--- src/rtl/mem_access_ctrl.sv ---
// mem_access_ctrl
// Data-memory access sequencer for the RV32 load/store stage. Accepts one
// decoded request at a time (req_valid/req_ready), drives a word-wide bus with
// byte enables and returns a single-cycle response carrying the sign- or
// zero-extended load data or a fault flag.
//
// Ports
//   clk, reset            clock, asynchronous active-high reset
//   req_*                 request handshake, op (1=load), size, unsigned, addr, wdata
//   resp_valid/rdata/fault one-cycle completion pulse with load data and fault
//   bus_valid/ready       bus request handshake
//   bus_we/addr/be/wdata  word-aligned request fields, held until accepted
//   bus_rvalid/rdata      read return channel, honoured only while waiting
//
// Configuration
//   MEM_MISALIGNED_SPLIT_EN  when defined, misaligned half/word accesses that
//                            cross a word boundary are split into two bus
//                            accesses; otherwise every misaligned access faults.
//   TIMEOUT_CYCLES           cycles allowed per bus phase before a fault; 0 disables.
module mem_access_ctrl #(
    parameter int unsigned TIMEOUT_CYCLES = 255
) (
    input  logic        clk,
    input  logic        reset,
    input  logic        req_valid,
    output logic        req_ready,
    input  logic        req_op,
    input  logic [1:0]  req_size,
    input  logic        req_unsigned,
    input  logic [31:0] req_addr,
    input  logic [31:0] req_wdata,
    output logic        resp_valid,
    output logic [31:0] resp_rdata,
    output logic        resp_fault,
    output logic        bus_valid,
    input  logic        bus_ready,
    output logic        bus_we,
    output logic [31:0] bus_addr,
    output logic [3:0]  bus_be,
    output logic [31:0] bus_wdata,
    input  logic        bus_rvalid,
    input  logic [31:0] bus_rdata
);

    typedef enum logic [2:0] {
        S_IDLE, S_REQ0, S_WAIT0, S_REQ1, S_WAIT1, S_RESP
    } state_e;

    state_e      state_q, state_d;
    logic [31:0] cnt_q, cnt_d;
    logic        op_q, op_d;
    logic [1:0]  size_q, size_d;
    logic        uns_q, uns_d;
    logic [1:0]  off_q, off_d;
    logic        req_ready_q, req_ready_d;
    logic        bus_valid_q, bus_valid_d;
    logic        bus_we_q, bus_we_d;
    logic [31:0] bus_addr_q, bus_addr_d;
    logic [3:0]  bus_be_q, bus_be_d;
    logic [31:0] bus_wdata_q, bus_wdata_d;
    logic        resp_valid_q, resp_valid_d;
    logic [31:0] resp_rdata_q, resp_rdata_d;
    logic        resp_fault_q, resp_fault_d;

    logic [3:0]  mask_s;
    logic [7:0]  be_sh_s;
    logic [63:0] wd_sh_s;
    logic        bad_s;
    logic        tick_s;
`ifdef MEM_MISALIGNED_SPLIT_EN
    logic        split_q, split_d;
    logic [3:0]  hi_be_q, hi_be_d;
    logic [31:0] hi_wdata_q, hi_wdata_d;
    logic [31:0] rdata0_q, rdata0_d;
`endif

    // Shift raw bus data down to the access offset, truncate and extend.
    function automatic logic [31:0] load_extend(input logic [63:0] raw, input logic [1:0] off,
                                                input logic [1:0] size, input logic uns);
        logic [63:0] sh;
        sh = raw >> {off, 3'b000};
        case (size)
            2'b00:   load_extend = uns ? {24'h000000, sh[7:0]} : {{24{sh[7]}}, sh[7:0]};
            2'b01:   load_extend = uns ? {16'h0000, sh[15:0]} : {{16{sh[15]}}, sh[15:0]};
            default: load_extend = sh[31:0];
        endcase
    endfunction

    // Lane mask, shifted enables/data and legality of the incoming request.
    always_comb begin
        case (req_size)
            2'b00:   mask_s = 4'b0001;
            2'b01:   mask_s = 4'b0011;
            2'b10:   mask_s = 4'b1111;
            default: mask_s = 4'b0000;
        endcase
        be_sh_s = {4'b0000, mask_s} << req_addr[1:0];
        wd_sh_s = {32'h00000000, req_wdata} << {req_addr[1:0], 3'b000};
`ifdef MEM_MISALIGNED_SPLIT_EN
        bad_s = (req_size == 2'b11);
`else
        bad_s = (req_size == 2'b11) ||
                ((req_size == 2'b01) && req_addr[0]) ||
                ((req_size == 2'b10) && (req_addr[1:0] != 2'b00));
`endif
        tick_s = (TIMEOUT_CYCLES != 32'd0) && ((cnt_q + 32'd1) == TIMEOUT_CYCLES);
    end

    // Next-state, captured-request and output-register computation.
    always_comb begin
        state_d      = state_q;
        cnt_d        = cnt_q;
        op_d         = op_q;
        size_d       = size_q;
        uns_d        = uns_q;
        off_d        = off_q;
        bus_we_d     = bus_we_q;
        bus_addr_d   = bus_addr_q;
        bus_be_d     = bus_be_q;
        bus_wdata_d  = bus_wdata_q;
        resp_rdata_d = resp_rdata_q;
        resp_fault_d = resp_fault_q;
`ifdef MEM_MISALIGNED_SPLIT_EN
        split_d      = split_q;
        hi_be_d      = hi_be_q;
        hi_wdata_d   = hi_wdata_q;
        rdata0_d     = rdata0_q;
`endif
        case (state_q)
            S_IDLE: begin
                cnt_d = 32'd0;
                if (req_valid) begin
                    op_d   = req_op;
                    size_d = req_size;
                    uns_d  = req_unsigned;
                    off_d  = req_addr[1:0];
`ifdef MEM_MISALIGNED_SPLIT_EN
                    split_d    = (be_sh_s[7:4] != 4'b0000);
                    hi_be_d    = be_sh_s[7:4];
                    hi_wdata_d = wd_sh_s[63:32];
`endif
                    if (bad_s) begin
                        state_d      = S_RESP;
                        resp_fault_d = 1'b1;
                        resp_rdata_d = 32'h00000000;
                    end else begin
                        state_d     = S_REQ0;
                        bus_we_d    = ~req_op;
                        bus_addr_d  = {req_addr[31:2], 2'b00};
                        bus_be_d    = be_sh_s[3:0];
                        bus_wdata_d = wd_sh_s[31:0];
                    end
                end else begin
                    state_d = S_IDLE;
                end
            end
            S_REQ0: begin
                if (bus_ready) begin
                    cnt_d = 32'd0;
                    if (op_q) begin
                        state_d = S_WAIT0;
`ifdef MEM_MISALIGNED_SPLIT_EN
                    end else if (split_q) begin
                        state_d     = S_REQ1;
                        bus_addr_d  = bus_addr_q + 32'd4;
                        bus_be_d    = hi_be_q;
                        bus_wdata_d = hi_wdata_q;
`endif
                    end else begin
                        state_d      = S_RESP;
                        resp_fault_d = 1'b0;
                        resp_rdata_d = 32'h00000000;
                    end
                end else if (tick_s) begin
                    state_d      = S_RESP;
                    resp_fault_d = 1'b1;
                    resp_rdata_d = 32'h00000000;
                end else begin
                    cnt_d = cnt_q + 32'd1;
                end
            end
            S_WAIT0: begin
                if (bus_rvalid) begin
                    cnt_d = 32'd0;
`ifdef MEM_MISALIGNED_SPLIT_EN
                    rdata0_d = bus_rdata;
                    if (split_q) begin
                        state_d    = S_REQ1;
                        bus_addr_d = bus_addr_q + 32'd4;
                        bus_be_d   = hi_be_q;
                    end else begin
                        state_d      = S_RESP;
                        resp_fault_d = 1'b0;
                        resp_rdata_d = load_extend({32'h00000000, bus_rdata}, off_q, size_q, uns_q);
                    end
`else
                    state_d      = S_RESP;
                    resp_fault_d = 1'b0;
                    resp_rdata_d = load_extend({32'h00000000, bus_rdata}, off_q, size_q, uns_q);
`endif
                end else if (tick_s) begin
                    state_d      = S_RESP;
                    resp_fault_d = 1'b1;
                    resp_rdata_d = 32'h00000000;
                end else begin
                    cnt_d = cnt_q + 32'd1;
                end
            end
`ifdef MEM_MISALIGNED_SPLIT_EN
            S_REQ1: begin
                if (bus_ready) begin
                    cnt_d = 32'd0;
                    if (op_q) begin
                        state_d = S_WAIT1;
                    end else begin
                        state_d      = S_RESP;
                        resp_fault_d = 1'b0;
                        resp_rdata_d = 32'h00000000;
                    end
                end else if (tick_s) begin
                    state_d      = S_RESP;
                    resp_fault_d = 1'b1;
                    resp_rdata_d = 32'h00000000;
                end else begin
                    cnt_d = cnt_q + 32'd1;
                end
            end
            S_WAIT1: begin
                if (bus_rvalid) begin
                    cnt_d        = 32'd0;
                    state_d      = S_RESP;
                    resp_fault_d = 1'b0;
                    resp_rdata_d = load_extend({bus_rdata, rdata0_q}, off_q, size_q, uns_q);
                end else if (tick_s) begin
                    state_d      = S_RESP;
                    resp_fault_d = 1'b1;
                    resp_rdata_d = 32'h00000000;
                end else begin
                    cnt_d = cnt_q + 32'd1;
                end
            end
`endif
            S_RESP: begin
                cnt_d   = 32'd0;
                state_d = S_IDLE;
            end
            default: begin
                cnt_d   = 32'd0;
                state_d = S_IDLE;
            end
        endcase
        // Handshake outputs are registered copies of the next-state decode.
        req_ready_d  = (state_d == S_IDLE);
        bus_valid_d  = (state_d == S_REQ0) || (state_d == S_REQ1);
        resp_valid_d = (state_d == S_RESP);
    end

    // State and output registers.
    always_ff @(posedge clk or posedge reset) begin
        if (reset) begin
            state_q      <= S_IDLE;
            cnt_q        <= 32'd0;
            op_q         <= 1'b0;
            size_q       <= 2'b00;
            uns_q        <= 1'b0;
            off_q        <= 2'b00;
            req_ready_q  <= 1'b1;
            bus_valid_q  <= 1'b0;
            bus_we_q     <= 1'b0;
            bus_addr_q   <= 32'h00000000;
            bus_be_q     <= 4'b0000;
            bus_wdata_q  <= 32'h00000000;
            resp_valid_q <= 1'b0;
            resp_rdata_q <= 32'h00000000;
            resp_fault_q <= 1'b0;
`ifdef MEM_MISALIGNED_SPLIT_EN
            split_q      <= 1'b0;
            hi_be_q      <= 4'b0000;
            hi_wdata_q   <= 32'h00000000;
            rdata0_q     <= 32'h00000000;
`endif
        end else begin
            state_q      <= state_d;
            cnt_q        <= cnt_d;
            op_q         <= op_d;
            size_q       <= size_d;
            uns_q        <= uns_d;
            off_q        <= off_d;
            req_ready_q  <= req_ready_d;
            bus_valid_q  <= bus_valid_d;
            bus_we_q     <= bus_we_d;
            bus_addr_q   <= bus_addr_d;
            bus_be_q     <= bus_be_d;
            bus_wdata_q  <= bus_wdata_d;
            resp_valid_q <= resp_valid_d;
            resp_rdata_q <= resp_rdata_d;
            resp_fault_q <= resp_fault_d;
`ifdef MEM_MISALIGNED_SPLIT_EN
            split_q      <= split_d;
            hi_be_q      <= hi_be_d;
            hi_wdata_q   <= hi_wdata_d;
            rdata0_q     <= rdata0_d;
`endif
        end
    end

    assign req_ready  = req_ready_q;
    assign bus_valid  = bus_valid_q;
    assign bus_we     = bus_we_q;
    assign bus_addr   = bus_addr_q;
    assign bus_be     = bus_be_q;
    assign bus_wdata  = bus_wdata_q;
    assign resp_valid = resp_valid_q;
    assign resp_rdata = resp_rdata_q;
    assign resp_fault = resp_fault_q;

endmodule

--- config.mk ---
export PLATFORM = ihp-sg13g2
export DESIGN_NAME = mem_access_ctrl
export DESIGN_NICKNAME = d
export VERILOG_FILES = /design/src/rtl/mem_access_ctrl.sv
export SDC_FILE = /design/constraint.sdc
export NUM_CORES = 1
export LEC_CHECK = 0
export BUFFER_PORTS_ARGS = -buffer_cell sg13g2_buf_4
export CAP_MARGIN = 20
export CORE_MARGIN = 30
export CORE_UTILIZATION = 55
export CTS_BUF_LIST = sg13g2_buf_2
export DETAILED_ROUTE_END_ITERATION = 6
export PLACE_DENSITY = 0.86
export SLEW_MARGIN = 30
export SYNTH_ARGS = -nofsm -noshare
export SYNTH_HDL_FRONTEND = slang
export SYNTH_SLANG_ARGS = --single-unit
--- constraint.sdc ---
create_clock -name clk -period 3.85 [get_ports clk]
set_clock_uncertainty 0.15 [all_clocks]
set_input_delay 0.1925 -clock clk [delete_from_list [all_inputs] [get_ports clk]]
set_output_delay 0.1925 -clock clk [all_outputs]
set_load 0.01 [all_outputs]
==> results_dict.tcl, run 1 <==
set metrics [dict create \
    final_antenna_net_count 0 \
    num_vias 8018 \
    clk_latency_ns 0.44 \
    htreeDepth 5 \
    cts_tree "done" \
    regArea_um2 7005 \
    busiest_layer "Metal2" \
    layout_commonest_cell "buf_4" \
    vdd.ir_drop.worst_v 0.004925 \
    maxSlewHeadroom_pct 80.61 \
    cts_num_sinks 143 \
    path_clk_slew_ns 0.06 \
    multi_input_area_um2 6156 \
    totalWireLength_um 42460 \
    dp_slack_ns 1.636 \
    port-buffer-count 207 \
    violations "fanout limit" \
    first_global_vias 7801 \
    maxCapViolations 0 \
    cp.required_ns 4.02 \
    taps 0 \
    critPathSlowestCell "nor2_1" \
    drt_iter0_markers 682 \
    grt_pass1_wl_um 61350 \
    drc 0 \
    setup_tns_ns 0 \
    most-common-layout-cells "207 x buf_4, 143 x dfrbpq_1, 100 x o21ai_1" \
    diodes 0 \
    synth.avg_cell_area_um2 16.66 \
    cp-start-kind "register" \
    grt_usage_pct 11.44 \
    yosys_warnings 1 \
    dieArea_um2 47800 \
    fmax_ghz 0.4079 \
    drive_above_1_share_pct 21.35 \
    worst_slack_ns 1.398 \
    routabilityCongestion 0.6122 \
    area_delta_synth_final_pct 36.27 \
    synth_ff_type "dfrbpq_1" \
    crit_family "simple AND/OR/NAND/NOR gates" \
    grt_antenna_before_repair 0 \
    clock_path_buffers 3 \
    grtUsagemetal3_pct 16.87 \
    fanout_violations 1 \
    worstPathArrival_ns 2.62 \
    rsz0062_at_grt "false" \
    hold_violations 0 \
    clock-root-buffer "buf_2" \
    io_pins 210 \
    chipWidth_um 218.6 \
    ys_seq_elements 143 \
    nets 1296 \
    hold_path_class "input pin to register" \
    crit_path_end_kind "register" \
    chipHeight_um 218.6 \
    ys_seq_area_share_pct 50.62 \
    ys_types 31 \
    cp_max_fo 8 \
    rows 41 \
    dp_hpwl_um 28180 \
    coreArea_um2 24550 \
    netlist_area_um2 13840 \
    crit_buf_inv 4 \
    post-route-period-util_pct 63.68 \
    drv_slew 0 \
    netlist_instances 831 \
    use_metal4_pct 1.226 \
    fillers 914 \
    p_leak_nw 534.7 \
    vias_per_cell 6.659 \
    cts_made_buffers 49 \
    drtPass1Iterations 5 \
    criticalPathCategory "register to register" \
    start_util_pct 56.39 \
    use_metal2_pct 29.11 \
    grt-ovfl-total 0 \
    setup-violations-final 0 \
    status "finished, violations left" \
    p_per_area_nw_per_um2 292.7 \
    worst_pin_slew_ns 0.4862 \
    slowest_delay_ns 0.45 \
    fin_crit_ns 2.452 \
    path_cells "nor2_1, nand3_1, nor2_1, buf_1, buf_1, buf_1, buf_1, nand3_1, o21ai_1" \
    postCtsSetupBuffers 0 \
    path_common_cell "buf_1" \
    routedWlPerCell_um 35.27 \
    grt_max_degree 17 \
]
worst paths after layout:
path	endpoint	slack, ns	startpoint	cells past startpoint
min reg2reg	bus_wdata[21]	0.15	bus_wdata[21]	2
min in group asynchronous	bus_wdata[9]	0.42	reset	4
max reg2reg	bus_wdata[3]	1.40	resp_valid	9
min	resp_rdata[19]	0.04	bus_rdata[19]	6
max in group asynchronous	cnt_q[12]	2.34	reset	7
max	bus_wdata[3]	1.40	resp_valid	9
Yosys cell counts, types with 13 or more instances:
library cell	count	share of area (%)
nand2_1	89	4.7
nand3_1	29	1.9
a21oi_1	55	3.6
a21o_1	13	1.2
inv_1	22	0.87
o21ai_1	100	6.6
a22oi_1	42	3.3
nor2_1	54	2.8
nand2b_1	24	1.6
and2_1	16	1.0
nor2b_1	14	0.92
xor2_1	22	2.3
dfrbpq_1	143	51
mux2_1	68	8.9
nor3_1	17	1.1
buf_1	66	3.5
cell type report:
class / count / share of cell area, %
clock buffers: 49 / 2.357
tie cells: 2 / 0.07695
repair buffers: 380 / 26.72
inverters: 22 / 0.6349
clock inverters: 15 / 0.4329
multi-input cells: 593 / 32.64
flip-flops and latches: 143 / 37.14
power breakdown:
part / switching [mW] / internal, mW / total (mW)
Sequential: 0.261 / 2.69 / 2.95
Clock: 0.406 / 0.263 / 0.669
Combinational: 0.931 / 0.965 / 1.90
Total: 1.60 / 3.92 / 5.52
tightest hold or removal path, cell delays in order:
cell and delay [ns]:
buf_4 0.06, mux2_1 0.11, nand2_1 0.05, nand2_1 0.06, nand2_1 0.04, o21ai_1 0.05
flip-flops by register name, summed over array words and instances (netlist names):
register and count:
uns_q 1, req_ready 1, bus_addr 30, bus_valid 1, off_q 2, op_q 1
bus_we 1, resp_rdata 32, size_q 2, cnt_q 32, resp_valid 1, bus_wdata 32
bus_be 4, resp_fault 1, state_q 2
cell families (layout without fill, tap and decap cells):
logic type	after synthesis	count (layout)	synth area share (%)
xor+xnor	31	31	3.251
buf+inv	94	466	4.864
simple gates	280	280	17.07
mux	69	69	9.190
other cells	1	2	0.05244
compound gates	213	213	14.96
flops	143	143	50.62
timing repair:
item	4_1_cts	5_1_grt
hold buffers	81	5
resized for setup	0	0
hold endpoints to repair	93	7
routing by layer:
metal / wire (um) / part of all wire, %
Metal2: 21040 / 50
Metal3: 17650 / 42
Metal4: 3769 / 8.9
Metal5: 0 / 0
through the flow:
step                      instances  total power [mW]  hold WS [ns]  instance area, um^2  utilization [%]
after global placement         1054             4.680        0.1257                16930            68.97
after CTS                      1199             5.393      0.001013                18780            76.50
final                          1204             5.520       0.03706                18860            76.84
after floorplan                 832             3.789        0.1240                13850                -
after detailed placement       1054             4.719        0.1315                16930            68.97
after global routing           1204             5.733      0.009638                18860            76.84
No activity file was read; power rests on OpenSTA's default activity.
==> inputs of run 2 (changes only) <==
ABC_AREA = 1   (was default)
CORE_UTILIZATION = 50   (was 55)
PLACE_DENSITY = 0.82   (was 0.86)
clock period = 2.15 ns   (was 3.85 ns; I/O delays follow)
==> run 2 against run 1 <==
Effect of this change: critical endpoint is now resp_rdata[23]; die area increased by 8.8%; the run ends with fanout limit, setup timing unresolved; global-route usage decreased by 1.1 points; highest routed layer is now Metal5; critical path type unchanged; sequential power increased by 81%.
==> results_dict.tcl, run 2 <==
set metrics [dict create \
    cts_made_buffers 49 \
    final_area_um2 20580 \
    fillers 1143 \
    violations "fanout limit, setup timing" \
    grt_usage_pct 10.37 \
    totalWireLength_um 41490 \
    ys_seq_elements 143 \
    grt_pass1_wl_um 61280 \
    drt_iter0_markers 600 \
    cts_tree "done" \
    vias_per_cell 5.837 \
    wl_metal2_um 20460 \
    crit_path_end_kind "register" \
    dieArea_um2 52000 \
    worstPathArrival_ns 3.20 \
    drv_slew 0 \
    htreeDepth 5 \
    ys_seq_area_share_pct 49.63 \
    dp_hpwl_um 29260 \
    ys_top_cells_by_area "dfrbpq_1 50%, o21ai_1 7.6%, nand2_1 7.6%" \
    synth_ff_type "dfrbpq_1" \
    synth.avg_cell_area_um2 14.54 \
    place_inst 1293 \
    fanout_violations 1 \
    rsz0062_at_grt "true" \
    vdd.ir_drop.worst_v 0.01727 \
    yosysMostFrequentCell "inv_1" \
    clk_latency_ns 0.43 \
    synth_top_area_share_pct 49.63 \
    fin_crit_ns 3.043 \
    io_pins 210 \
    worst_pin_slew_ns 0.3208 \
    diodes 0 \
    drive_above_1_share_pct 21.59 \
    setup-violations-final 46 \
    hp-start "bus_rdata[13]" \
    fin_cells 1482 \
    netlist_instances 971 \
    routed-wl-metal4_um 2481 \
    start_util_pct 50.66 \
    utilization_pct 73.87 \
    hold_depth 7 \
    ys_types 29 \
    port-buffer-count 207 \
    routedWlPerCell_um 27.99 \
    maxCapViolations 0 \
    post-route-period-util_pct 141.5 \
    criticalPathCategory "register to register" \
    p_leak_nw 645.5 \
    first_global_vias 8645 \
    chipWidth_um 228.0 \
    maxSlewHeadroom_pct 87.20 \
    worst_slack_ns -0.8928 \
    rr_worst_depth 24 \
    placed_area_um2 17950 \
    cp_max_fo 7 \
    setup_tns_ns -34.89 \
    reg2reg_from "cnt_q[1]" \
    clock-root-buffer "buf_2" \
    rows 44 \
    final_antenna_net_count 0 \
    coreArea_um2 27860 \
    area_delta_synth_final_pct 45.81 \
    clock_path_buffers 3 \
    netlist_area_um2 14120 \
    routabilityCongestion 0.6080 \
    path_clk_slew_ns 0.06 \
    cts_num_sinks 143 \
    layout_commonest_cell "buf_4" \
    yosys_warnings 1 \
    cp-start-kind "register" \
    cp.required_ns 2.31 \
    grt-ovfl-total 0 \
    fmax_ghz 0.3286 \
    route.metal3.wl_um 18540 \
    chipHeight_um 228.0 \
    grt_antenna_before_repair 0 \
    most-common-layout-cells "209 x buf_4, 169 x inv_1, 159 x buf_1" \
    drtPass1Iterations 5 \
    grt_max_degree 17 \
    nets 1574 \
    taps 0 \
    num_vias 8650 \
    yosys.area.top_type "dfrbpq_1" \
    synthTopCellsByCount "155 x inv_1, 147 x nand2_1, 143 x dfrbpq_1" \
    drc 0 \
    hold_path_class "input pin to register" \
    status "finished, violations left" \
    startpoint "cnt_q[1]" \
    hold_slack_ns 0.06409 \
    p_per_area_nw_per_um2 492.2 \
    hold_violations 0 \
]
==> run 2: layout make-up <==
class                           instances  area [um^2]  share of cell area, %
Sequential cell                       143         7007                  34.04
Inverter                              156        856.4                  4.161
Tie cell                                2        14.52                0.07052
Multi-Input combinational cell        617         5893                  28.63
Timing Repair Buffer                  500         6285                  30.54
Clock buffer                           49        444.5                  2.160
Clock inverter                         15        81.65                 0.3967
==> run 2: metal layers <==
layer	vias to the layer above	part of all wire [%]	GRT usage, %
Metal2	4011	49	24.93
Metal5	-	0.019	0
Metal1	4297	-	-
Metal3	340	45	16.53
Metal4	2	6.0	0.9901
==> run 2: critical path, cell delays in order (launching register included) <==
cell and delay, ns:
dfrbpq_1 0.20, nand2_2 0.07, nor2_2 0.06, nand4_1 0.14
nor3_2 0.14, nand4_1 0.18, nor3_2 0.14, nand3_1 0.14
nor2b_2 0.09, nand3_1 0.11, nor2b_1 0.10, nand2_1 0.10
xnor2_1 0.13, inv_1 0.06, nand3_1 0.14, nor2b_2 0.08
nand3_1 0.11, nor2b_1 0.08, nand3_1 0.09, nor2b_1 0.09
nand3_1 0.14, buf_4 0.13, buf_8 0.09, a22oi_1 0.09
o21ai_1 0.07
==> run 2: metrics by stage <==
stage	total power, mW	worst slack [ns]
floorplan	6.894	-0.7076
global placement	8.642	-0.5504
detailed placement	8.744	-0.7318
CTS	10.02	-0.6869
global route	10.64	-1.100
finish	10.13	-0.8928
==> run 2: repair_timing <==
item                                    CTS  global route
setup buffers                            14            10
endpoints found under the hold margin   123             2
resized for setup                        22            20
endpoints found under the setup margin   46            50
pin swaps                                19            28
hold buffers                            108             2
==> run 2: logic make-up (layout without fill, tap and decap cells) <==
group | count (synthesis) | after routing | synth area share [%]
buffers and inverters | 210 | 720 | 9.294
and+or+nand+nor | 318 | 318 | 18.38
DFF | 143 | 143 | 49.63
AOI/OAI and AO/OA | 254 | 254 | 17.14
other | 1 | 2 | 0.05142
muxes | 34 | 34 | 4.371
xor gates and xnor gates | 11 | 11 | 1.131
==> run 2: path summary, 6_finish.rpt <==
kind | endpoint | slack [ns]
max | resp_rdata[23] | -0.89
max in group asynchronous | bus_addr[29] | 0.91
max reg2reg | resp_rdata[23] | -0.89
min reg2reg | bus_wdata[4] | 0.15
min | resp_rdata[5] | 0.06
min in group asynchronous | bus_addr[26] | 0.20
==> run 2: power by group <==
part,switching (mW),internal [mW]
combinational,1.87,1.77
sequential,0.424,4.91
clock,0.689,0.470
==> inputs of run 3 (changes only) <==
CELL_PAD_IN_SITES_DETAIL_PLACEMENT = 0   (was default)
CELL_PAD_IN_SITES_GLOBAL_PLACEMENT = 1   (was default)
CORE_ASPECT_RATIO = 0.8   (was default)
CORE_UTILIZATION = 38   (was 50)
==> run 3 against run 2 <==
Effect of this change: final cell count is 0.27% lower; the run still ends with fanout limit, setup timing unresolved; largest power group unchanged; fmax grew 2.5%; die area rose by 23%; clock power is essentially flat; flip-flop and latch count did not move; non-clock buffer count fell by 4; power is 0.27% lower; count of clock-buffer cells in the layout unchanged; via count fell by 5.0%; design area fell by 0.30%.
==> results_dict.tcl, run 3 (same netlist as run 2, synthesis figures left out) <==
set metrics [dict create \
    cp_max_fo 8 \
    clk_latency_ns 0.43 \
    cts_num_sinks 143 \
    vias_per_cell 5.558 \
    num_vias 8214 \
    status "finished, violations left" \
    cts_tree "done" \
    drt_iter0_markers 426 \
    fin_crit_ns 2.969 \
    area_delta_synth_final_pct 45.37 \
    chipWidth_um 275.5 \
    rsz0062_at_grt "true" \
    routabilityCongestion 0.6148 \
    p_per_area_nw_per_um2 492.4 \
    critPathSlowestCell "nand4_1" \
    coreArea_um2 36580 \
    most-common-layout-cells "209 x buf_4, 169 x inv_1, 160 x buf_1" \
    grt_antenna_before_repair 0 \
    dp_hpwl_um 30730 \
    drtPass1Iterations 5 \
    path_cells "nand2_2, nor2_2, nand4_1, nor3_2, nand4_1, nor3_2, nand4_1, nor3_2, nand4_1, buf_2, nor3_2, nand4_1, buf_1, buf_2, nand2_2, nor2b_1, nand3_1, nor2b_1, nand3_1, buf_4, buf_16, buf_16, a22oi_1, o21ai_1" \
    htreeDepth 5 \
    fmax_ghz 0.3368 \
    slowest_delay_ns 0.21 \
    criticalPathCategory "register to register" \
    cp.required_ns 2.31 \
    grt_max_degree 17 \
    final_antenna_net_count 0 \
    power.total_mw 10.10 \
    p_leak_nw 1163 \
    worst_pin_slew_ns 0.2894 \
    taps 0 \
    final_area_um2 20520 \
    drv_slew 0 \
    violations "fanout limit, setup timing" \
    maxSlewHeadroom_pct 88.46 \
    grt_pass1_wl_um 59620 \
    post-route-period-util_pct 138.1 \
    start_util_pct 38.59 \
    fanout_violations 1 \
    grt_usage_pct 8.082 \
    totalWireLength_um 40390 \
    grt-ovfl-total 0 \
    path_clk_slew_ns 0.06 \
    chipHeight_um 232.4 \
    first_global_vias 8565 \
    layout_commonest_cell "buf_4" \
    rows 45 \
    cp-start-kind "register" \
    vdd.ir_drop.worst_v 0.004855 \
    diodes 0 \
    clock-root-buffer "buf_2" \
    cts_made_buffers 49 \
    crit_path_end_kind "register" \
    dieArea_um2 64020 \
    worst_slack_ns -0.8191 \
    maxCapViolations 0 \
    drc 0 \
    hold_path_class "input pin to register" \
    setup-violations-final 46 \
    nets 1570 \
    drive_above_1_share_pct 21.45 \
    path_common_cell "nand4_1" \
    placed_area_um2 17970 \
    routedWlPerCell_um 27.33 \
    hold_violations 0 \
    worstPathArrival_ns 3.13 \
    port-buffer-count 207 \
    clock_path_buffers 3 \
    io_pins 210 \
]
## run 3: worst max-delay path: cells and delay by family (launching register included)
kind                   cells  cell delay (ns)
AO/OA/AOI/OAI              2             0.17
buffers and inverters      6             0.56
flip-flops                 1             0.20
AND/OR/NAND/NOR           16             1.75
## run 3: final timing paths
kind | start | to | slack, ns | cells after the start
worst max-delay path | cnt_q[1] | resp_rdata[30] | -0.82 | 24
worst min-delay path | bus_rdata[13] | resp_rdata[5] | 0.02 | 7
worst max register to register | cnt_q[1] | resp_rdata[30] | -0.82 | 24
worst min register to register | bus_wdata[11] | bus_wdata[11] | 0.15 | 2
max in group asynchronous | reset | bus_addr[16] | 0.99 | 6
min in group asynchronous | reset | bus_addr[25] | 0.31 | 4
## run 3: per-layer routing
layer | track usage, % | wire length (um) | vias up
Metal1 | - | - | 4276
Metal2 | 17.88 | 19450 | 3757
Metal5 | 0 | 17 | -
Metal4 | 0.03339 | 981 | 4
Metal3 | 14.69 | 19940 | 177
## run 3: what timing repair did
action / 4_1_cts / 5_1_grt
setup buffers: 19 / 17
setup endpoints to repair: 45 / 50
pin swaps: 3 / 12
hold buffers: 103 / 1
resized for setup: 11 / 28
hold endpoints to repair: 108 / 1
## run 3: per-stage QoR
step | util [%] | setup WS, ns | instances | TNS, ns | hold WS [ns]
after floorplan | - | -0.7076 | 972 | -28.08 | 0.03921
after global placement | 49.12 | -0.5929 | 1294 | -22.33 | 0.1247
after detailed placement | 49.12 | -0.7269 | 1294 | -27.26 | 0.1350
after CTS | 55.46 | -0.6925 | 1471 | -25.89 | 0.001475
after global routing | 56.10 | -1.066 | 1478 | -42.82 | 0.003522
final | 56.10 | -0.8191 | 1478 | -31.55 | 0.02391
## run 3: where the power goes
| part | switching [mW] | internal (mW) |
|---|---|---|
| registers | 0.399 | 4.91 |
| logic | 1.83 | 1.78 |
| clock network | 0.709 | 0.470 |
## run 3: cell type report
type / instances / area [um^2]
fill: 1970 / 16060
sequential: 143 / 7009
timing repair buffer: 496 / 6247
multi-input combinational: 617 / 5868
inverter: 156 / 856.4
clock buffer: 49 / 444.5
clock inverter: 15 / 81.65
tie: 2 / 14.52
